`config.mk`:
```
export PLATFORM = ihp-sg13g2
export DESIGN_NAME = counter_updn
export DESIGN_NICKNAME = d
export VERILOG_FILES = /design/src/rtl/counter_updn.sv
export SDC_FILE = /design/constraint.sdc
export NUM_CORES = 1
export LEC_CHECK = 0
export ABC_AREA = 0
export BUFFER_PORTS_ARGS = -buffer_cell sg13g2_buf_4
export CORE_AREA = 25 25 88 91
export DETAILED_ROUTE_END_ITERATION = 8
export DIE_AREA = 0 0 113 116
export RECOVER_POWER = 50
export SYNTH_ARGS = -nofsm -noshare
export SYNTH_HDL_FRONTEND = slang
export SYNTH_SLANG_ARGS = --single-unit
export TNS_END_PERCENT = 10
```
`constraint.sdc`:
```
create_clock -name clk -period 1.6 [get_ports clk]
set_input_delay 0.24 -clock clk [delete_from_list [all_inputs] [get_ports clk]]
set_output_delay 0.24 -clock clk [all_outputs]
set_load 0.01 [all_outputs]
```
`src/rtl/counter_updn.sv`:
```
// Parametrised up/down counter with load, wrap-or-saturate limits, a combinational
// terminal-count flag for cascading, and registered wrap/saturate status.
module counter_updn #(
    parameter int WIDTH    = 8,
    parameter int MOD_MAX  = 255,
    parameter bit SATURATE = 1'b0
) (
    input  logic             clk,
    input  logic             clr,
    input  logic             cnt,
    input  logic             up,
    input  logic             load,
    input  logic [WIDTH-1:0] num,
    output logic [WIDTH-1:0] qout,
    output logic             tc,
    output logic             wrap,
    output logic             sat
);

    localparam logic [WIDTH-1:0] MAX_VAL = WIDTH'(MOD_MAX);
    localparam logic [WIDTH-1:0] ONE     = WIDTH'(1);

    logic at_max;
    logic at_zero;

    assign at_max  = (qout == MAX_VAL);
    assign at_zero = (qout == '0);

    // Combinational so a following stage can use it as its count enable in the same cycle.
    assign tc = cnt & ((up & at_max) | (~up & at_zero));

    // Priority per edge: clr, then load, then count, then hold.
    always_ff @(posedge clk) begin
        if (clr) begin
            qout <= '0;
            wrap <= 1'b0;
            sat  <= 1'b0;
        end else if (load) begin
            qout <= (num > MAX_VAL) ? MAX_VAL : num;
            wrap <= 1'b0;
            sat  <= 1'b0;
        end else if (cnt) begin
            if (up) begin
                if (!at_max) begin
                    qout <= qout + ONE;
                    wrap <= 1'b0;
                    sat  <= 1'b0;
                end else if (SATURATE) begin
                    wrap <= 1'b0;
                    sat  <= 1'b1;
                end else begin
                    qout <= '0;
                    wrap <= 1'b1;
                    sat  <= 1'b0;
                end
            end else begin
                if (!at_zero) begin
                    qout <= qout - ONE;
                    wrap <= 1'b0;
                    sat  <= 1'b0;
                end else if (SATURATE) begin
                    wrap <= 1'b0;
                    sat  <= 1'b1;
                end else begin
                    // Wrap to MOD_MAX explicitly; a non-power-of-two range cannot rely on underflow.
                    qout <= MAX_VAL;
                    wrap <= 1'b1;
                    sat  <= 1'b0;
                end
            end
        end else begin
            wrap <= 1'b0;
            sat  <= 1'b0;
        end
    end

endmodule
```
# Yosys cells after proc, flatten, opt, wreduce, memory -nomap -nowiden
# Index checks and enable logic that the tools add are counted.
[op_classes]
reduce_logical = 3
bitwise = 6
n_addsub = 2
mux = 8
n_eq_ne = 1
[op_table]
columns = ["op", "n"]
rows = [
  ["8-bit 2-to-1 mux", 5],
  ["8-bit by 1-bit adder with 8-bit output, second input constant", 1],
  ["8-bit equality test, second input constant", 1],
  ["8-bit logical NOT", 1],
  ["8-bit by 1-bit subtractor with 8-bit output, second input constant", 1],
  ["1-bit AND", 3],
  ["1-bit 2-to-1 mux", 3],
  ["3-bit OR reduction", 1],
  ["1-bit NOT", 2],
  ["2-bit nonzero test", 1],
  ["1-bit OR", 1],
]
[totals]
ff_bits = 9
inputBits = 13
elab_cells = 22

# Logic depth before layout (Yosys ltp)
# Gate-level depths: netlist of run 1.
[depth]
depth_word = 5
mapped_depth = 5
mapped_depth_nobuf = 4

# Worst setup path after synthesis of run 1
# Ideal clock, no wire load.
[synth_timing]
path_kind = "input port to output port"
start = "input up"
end = "output tc"
t_arrival_ns = 0.872
t_required_ns = 1.360
cell_stages = 5
setup_slack_ns = 0.488
n_path_buf = 1
cell_sequence = "buf_8 > and4_1 > a22oi_1 > or2_1 > nor2_1"
[synth_via]
elab_chain_len = 4
elab_cells_between_ends = 5
cone_classes = "bitwise: 5"
[synth_lines]
columns = ["item", "line_no", "text"]
rows = [
  ["from (decl)", "11", "input logic up,"],
  ["1-bit NOT", "30", "assign tc = cnt & ((up & at_max) | (~up & at_zero));"],
  ["1-bit AND", "30", ""],
  ["1-bit OR (*)", "30", ""],
  ["1-bit AND (*)", "30", ""],
  ["to (decl)", "15", "output logic tc,"],
]
# Mark *: on every way between the ends. The rest lies on a longest branch, timed or not.

# Worst setup path in the final report of run 1
[layout_timing]
start = "register qout[0]"
end = "output tc"
[layout_via]
elab_chain_len = 4
elab_cells_between_ends = 6
cone_classes = "eq/ne: 1; bitwise: 4; reduce/logical: 1"
[layout_lines]
columns = ["item", "line_no", "text"]
rows = [
  ["from (decl)", "14", "output logic [WIDTH-1:0] qout,"],
  ["from (signal assigned)", "39", "qout <= (num > MAX_VAL) ? MAX_VAL : num;"],
  ["from (signal assigned)", "45", "qout <= qout + ONE;"],
  ["from (signal assigned)", "58", "qout <= qout - ONE;"],
  ["8-bit equality test / 8-bit logical NOT (equally long branches)", "26, 27", ""],
  ["1-bit AND", "30", ""],
  ["1-bit OR (*)", "30", ""],
  ["1-bit AND (*)", "30", ""],
]
# Marks and branches as above.

==> impl_metrics.csv, run 1 <==
group,metric,value,unit
power_and_ir_drop,p_leak,157,nW
global_routing,grt_pass1_vias,685,
placed_design,gp_congestion,0.506,
sta,maxSlewViolCount,0,
global_routing,grt_first_pass_wirelength,4430,um
status,status,"completed",
placed_design,dpl.cell_count,112,
sta,setup_viol,0,
power_and_ir_drop,power_switching,113,uW
cts,cts-resized-gates,0,
layout,final_cells,116,
die,ios,24,
sta,timing.hold.ws,0.223,ns
cts,htree_levels,1,
critical_path,crit_fanout,7,
global_routing,antenna_found_initial,0,
power_and_ir_drop,swShare,0.217,
layout,final_cell_mix,"14 x buf_4, 9 x dfrbpq_1, 9 x tiehi",
power_and_ir_drop,pwr-share-clk,0.175,
placed_design,port_buffers,22,
global_routing,grt_max_degree,9,
power_and_ir_drop,p_comb_frac,0.181,
power_and_ir_drop,irDropWorstVdd,0.00109,V
min_path,hold_path_depth,2,
route,top_layer,"Metal4",
cts,numCtsBuffers,3,
critical_path,critical_path_class,"flip-flop to output pin",
synthesis,ys_types,25,
die,taps,0,
die,die_area,13100,um^2
critical_path,reg2reg_depth,4,
synthesis,ys_ff_latch,9,
layout,nets,130,
route,viasPerCell,5.67,
cts,postCtsSetupRepairBufs,0,
power_and_ir_drop,power_per_cell_area,336,nW/um^2
sta,fin_crit,1.42,ns
route,metal4_length,15,um
power_and_ir_drop,p_int,408,uW
route,drt-pass1-iter-count,2,
synthesis,ys_top_cells_by_area,"dfrbpq_1 37%, o21ai_1 6.0%, nand2_1 4.8%, xor2_1 4.8%, a21oi_1 4.5%",
sta,tightest_slew,0.271,ns
route,drc,0,
synthesis,synth_seq_area_share,0.367,
layout,n_antenna_cell,0,
sta,finalClockSkew,0.00663,ns
critical_path,startpoint_type,"flip-flop",
global_routing,track_usage,0.0317,
sta,max_freq,702,MHz
die,start_util,0.300,
placed_design,hpwl,2180,um
cts,cts_hold_buf,0,
cts,cts.sinks,9,
die,die_w,113,um
critical_path,cp.arrival,1.18,ns
job,maxCapViolations,0,
synthesis,synth_area,1200,um^2
layout,multiInputGateArea,680,um^2
layout,fillers,274,
cts,clk_pin_slew_worst_paths,0.06,ns
layout,syn2layout_area_growth,29.1,%
layout,regArea,441,um^2
power_and_ir_drop,seqPwrFrac,0.644,
sta,max_slew_margin,0.892,
synthesis,avgSynthCellArea,14.5,um^2
layout,drive_gt1_frac,0.164,
synthesis,synth_top_area_cell,"dfrbpq_1",
critical_path,crit_path_end_kind,"output pin",
cts,clockBufferDepth,2,
sta,fanout_violations,0,
route,vias,658,
synthesis,synth_top_area_share,0.367,
route,wl_per_cell,23.9,um
cts,cts_root_buffer,"buf_2",
cts,cts_tree,"done",
route,postRouteAntennaNets,0,
route,routed_wl,2780,um
sta,rsz0062_at_grt,"false",
route,metal3_length,1330,um
route,metal2Wirelength,1440,um
sta,setup_tns,0,ns
critical_path,cp_data_required_time,1.36,ns
route,drt_iter0_markers,45,
die,rows,17,
min_path,hp-class,"input pin to flip-flop",
cts,clock_latency,0.16,ns
synthesis,postSynthCellCount,83,
die,core-area,4010,um^2
synthesis,ys_warn_count,1,
sta,fin_crit_sh,0.890,
layout,layout_commonest_cell,"buf_4",
sta,hold_viol_final,0,
global_routing,overflow,0,
die,die_y,116,um
[power by group through the flow]
stage / Sequential (mW) / Clock (mW) / Combinational [mW]
2_1_floorplan: 0.340 / 0 / 0.0528
6_report: 0.336 / 0.0911 / 0.0945
5_1_grt: 0.338 / 0.106 / 0.106
4_1_cts: 0.336 / 0.0959 / 0.101
3_3_place_gp: 0.340 / 0 / 0.100
3_5_place_dp: 0.341 / 0 / 0.100
[sequential cells by signal, indices dropped and copies added (netlist names)]
register,flops
qout,8
wrap,1
[cell families after synthesis]
group	Yosys count	synth area share
buf+inv	8	0.0558
compound gates	18	0.142
xor+xnor	7	0.0845
other cells	2	0.0121
mux	1	0.0151
simple gates	38	0.324
flops	9	0.367
[Yosys cell counts (all sizes together)]
| cell | number |
|---|---|
| dfrbpq | 9 |
| nand2 | 8 |
| o21ai | 8 |
| a21oi | 6 |
| nor2 | 6 |
| a22oi | 4 |
| buf | 4 |
| inv | 4 |
| nand3 | 4 |
| xor2 | 4 |
| and2 | 3 |
| and4 | 3 |
| nand2b | 3 |
| or4 | 3 |
| xnor2 | 3 |
| nor4 | 2 |
| or3 | 2 |
| and3 | 1 |
| mux2 | 1 |
| nand4 | 1 |
| nor2b | 1 |
| or2 | 1 |
| tiehi | 1 |
| tielo | 1 |
[worst max-delay path, cell delays in order, from the launching register on]
cell	delay, ns
dfrbpq_1	0.26
nor4_2	0.20
a22oi_1	0.21
or2_1	0.17
nor2_1	0.07
buf_4	0.10
[layout make-up]
cell class | count | share of cell area
clock buffer | 3 | 0.0175
clock inverter | 1 | 0.00350
multi-input combinational | 64 | 0.438
tie | 10 | 0.0467
sequential | 9 | 0.284
inverter | 4 | 0.0140
timing repair buffer | 25 | 0.196
[worst paths after layout]
path | start | end | slack, ns
worst max-delay path | qout[0]$_SDFFE_PP0P_ | tc | 0.18
worst min-delay path | clr | qout[0]$_SDFFE_PP0P_ | 0.22
worst max register to register | qout[0]$_SDFFE_PP0P_ | qout[5]$_SDFFE_PP0P_ | 0.50
worst min register to register | qout[2]$_SDFFE_PP0P_ | qout[2]$_SDFFE_PP0P_ | 0.40
[metal layers]
| layer | up-vias | global-route usage |
|---|---|---|
| Metal2 | 299 | 0.0795 |
| Metal3 | 6 | 0.0501 |
| Metal5 | - | 0 |
| Metal1 | 353 | - |
| Metal4 | 0 | 0 |
[stage by stage]
step / setup slack (ns) / instance area [um^2] / util / total power [mW]
2_1_floorplan: 0.488 / 1260 / - / 0.393
3_3_place_gp: 0.345 / 1560 / 0.388 / 0.440
3_5_place_dp: 0.331 / 1560 / 0.388 / 0.441
4_1_cts: 0.153 / 1590 / 0.396 / 0.533
5_1_grt: 0.0550 / 1550 / 0.387 / 0.550
6_report: 0.176 / 1550 / 0.387 / 0.522
(Power assumes the default switching activity.)
==> run 2, diff against run 1 <==
- ABC_AREA: 0 -> 1
==> run 2 against run 1 <==
Against the previous run: flip-flop and latch count stayed put; clock-buffer cell count stayed put; area after synthesis is 6.3% lower; clock skew is 0.0029 ns higher; largest cell class unchanged; sequential power is 2% lower; clock power is 4.4% higher; combinational power is 0.6% lower; wire length is 3.8% lower; final area is 2.8% lower; first-iteration DRC count is 24% higher; total power is 0.47% lower.
==> impl_metrics.csv, run 2 <==
group,metric,value,unit
status,status,"completed",
synthesis,synth_seq_area_share,0.391,
route,metal3_length,1260,um
cts,clock_latency,0.17,ns
route,wl_per_cell,22.8,um
layout,largest_registers,"qout: 8 flops, wrap: 1 flops",
critical_path,rrSetupSlack,0.60,ns
synthesis,synth_top_area_share,0.391,
critical_path,reg2reg_depth,8,
synthesis,synth_ff_type,"dfrbpq_1",
critical_path,critical_path_class,"flip-flop to output pin",
sta,hold_viol_final,0,
layout,largest_register,"qout",
layout,syn2layout_area_growth,34.0,%
sta,setup_tns,0,ns
die,die_area,13100,um^2
die,rows,17,
route,drt_iter0_markers,56,
cts,cts-resized-gates,0,
power_and_ir_drop,finalPower,519,uW
placed_design,placed_cell_area,1500,um^2
sta,fin_crit,1.27,ns
synthesis,ys_ff_latch,9,
cts,numCtsBuffers,3,
power_and_ir_drop,irDropWorstVdd,0.00350,V
critical_path,cp_num_buf_inv,1,
die,core-area,4010,um^2
layout,fillers,279,
cts,cts_hold_buf,0,
die,taps,0,
sta,max_slew_margin,0.861,
critical_path,cp.arrival,1.03,ns
critical_path,slowest_stage,"dfrbpq_1",
sta,setup_viol,0,
synthesis,synth_top_area_cell,"dfrbpq_1",
global_routing,grt_max_degree,9,
cts,cts.sinks,9,
critical_path,crit_fanout,8,
critical_path,crit_chain,"nand2_1 -> nor2_1 -> nand2_2 -> nand2_2 -> nand2_2 -> nor2_1 -> buf_4",
sta,fin_crit_sh,0.795,
synthesis,synth_area,1130,um^2
cts,clk_pin_slew_worst_paths,0.07,ns
layout,drive_gt1_frac,0.239,
layout,finish.instance_area,1510,um^2
synthesis,avgSynthCellArea,13.6,um^2
critical_path,max_stage_delay,0.28,ns
die,ios,24,
critical_path,setup.worst_path.end,"tc",
cts,clockBufferDepth,2,
cts,postCtsSetupRepairBufs,0,
min_path,hp-class,"input pin to flip-flop",
global_routing,track_usage,0.0302,
layout,multiInputGateArea,611,um^2
layout,regArea,441,um^2
die,die_w,113,um
global_routing,overflow,0,
critical_path,startpoint_type,"flip-flop",
sta,finalClockSkew,0.00950,ns
sta,rsz0062_at_grt,"false",
synthesis,ys_types,23,
placed_design,gp_congestion,0.496,
critical_path,timing.rr.end,"qout[7]$_SDFFE_PP0P_",
layout,final_core_util,0.376,
job,maxCapViolations,0,
min_path,hold_path_depth,2,
synthesis,synth_common_cells,"12 x nand2_1, 9 x a21oi_1, 9 x dfrbpq_1",
global_routing,grt_pass1_vias,673,
sta,max_freq,786,MHz
route,viasPerCell,5.19,
critical_path,startpoint,"qout[2]$_SDFFE_PP0P_",
route,metal4_length,15,um
critical_path,crit_top_cell,"nand2_2",
route,routed_wl,2670,um
critical_path,r2r-start,"qout[2]$_SDFFE_PP0P_",
layout,final_cell_mix,"14 x buf_4, 12 x nand2_1, 9 x a21oi_1, 9 x dfrbpq_1, 9 x tiehi",
power_and_ir_drop,p_leak,159,nW
sta,fanout_violations,0,
route,metal2Wirelength,1400,um
power_and_ir_drop,power_per_cell_area,344,nW/um^2
cts,htree_levels,1,
synthesis,yosysMostFrequentCell,"nand2_1",
sta,maxSlewViolCount,0,
cts,cts_tree,"done",
placed_design,port_buffers,22,
placed_design,hpwl,2190,um
layout,nets,131,
layout,layout_commonest_cell,"buf_4",
global_routing,antenna_found_initial,0,
critical_path,crit_path_end_kind,"output pin",
route,drt-pass1-iter-count,4,
critical_path,crit_cells,7,
layout,largest_reg_flops,8,
route,drc,0,
synthesis,postSynthCellCount,83,
sta,tightest_slew,0.348,ns
synthesis,ys_top_cells_by_area,"dfrbpq_1 39%, nand2_1 7.7%, a22oi_1 7.7%, a21oi_1 7.2%, nand2_2 6.8%",
critical_path,cp_data_required_time,1.36,ns
route,postRouteAntennaNets,0,
die,start_util,0.281,
cts,cts_root_buffer,"buf_2",
global_routing,grt_first_pass_wirelength,4230,um
synthesis,ys_warn_count,1,
route,vias,607,
die,die_y,116,um
layout,n_antenna_cell,0,
critical_path,cpLargestDelayFamily,"simple AND/OR/NAND/NOR gates",
-- run 2: changes by cell type in the layout (fill, tap and decap cells not counted), moves of 3 or more --
cell and change:
nand2_1 +4, and4_1 -3, xor2_1 -3, a22oi_1 +4, nor2_1 -3, or4_1 -3, buf_1 -3, a21oi_1 +3
o21ai_1 -5, and2_1 -3, nand3_1 +4, nand2_2 +7
-- run 2: power by group --
part / total, mW / internal [mW] / switching, mW
combinational: 0.0939 / 0.0456 / 0.0482
sequential: 0.330 / 0.318 / 0.0122
clock: 0.0951 / 0.0393 / 0.0556
-- run 2: worst reg2reg max path, stage delays in order (launching register included) --
cell	delay, ns
dfrbpq_1	0.28
nand2_1	0.08
nor2_1	0.11
nand2_2	0.07
nand2_2	0.07
nand2_2	0.07
nand2_2	0.03
nand3_1	0.07
a21oi_1	0.08
-- run 2: how the worst min path moves through the flow --
stage / start / endpoint / slack, ns
finish: clr / qout[4]$_SDFFE_PP0P_ / 0.20
CTS: clr / qout[4]$_SDFFE_PP0P_ / 0.20
global route: clr / qout[4]$_SDFFE_PP0P_ / 0.18
detailed placement: qout[7]$_SDFFE_PP0P_ / qout[7]$_SDFFE_PP0P_ / 0.37
floorplan: clr / qout[0]$_SDFFE_PP0P_ / 0.29
global placement: qout[4]$_SDFFE_PP0P_ / qout[4]$_SDFFE_PP0P_ / 0.37
-- run 2: cell type report --
| cell class | count | area share |
|---|---|---|
| Multi-Input combinational cell | 63 | 0.405 |
| Tie cell | 10 | 0.0481 |
| Sequential cell | 9 | 0.292 |
| Timing Repair Buffer | 24 | 0.207 |
| Clock inverter | 1 | 0.00361 |
| Inverter | 7 | 0.0264 |
| Clock buffer | 3 | 0.0180 |
-- run 2: routing by layer --
layer   up-vias  share of wire  global-route usage
Metal3        6           0.47              0.0493
Metal4        0         0.0056                   0
Metal1      345              -                   -
Metal2      256           0.52              0.0738
Metal5        -              0                   0
-- run 2: cells by family (layout without fill, tap and decap cells) --
logic type | Yosys count | after routing | share of synthesized area
AND/OR/NAND/NOR | 38 | 38 | 0.308
AO/OA/AOI/OAI | 20 | 20 | 0.174
flip-flops | 9 | 9 | 0.391
buffers and inverters | 9 | 35 | 0.0499
XOR/XNOR | 5 | 5 | 0.0644
other | 2 | 10 | 0.0129
-- run 2: per-stage QoR --
step           hold WS, ns  setup WS [ns]  instances
2_1_floorplan        0.293          0.681         91
3_3_place_gp         0.370          0.529        113
3_5_place_dp         0.370          0.495        113
4_1_cts              0.197          0.321        117
5_1_grt              0.182          0.209        117
6_report             0.200          0.327        117
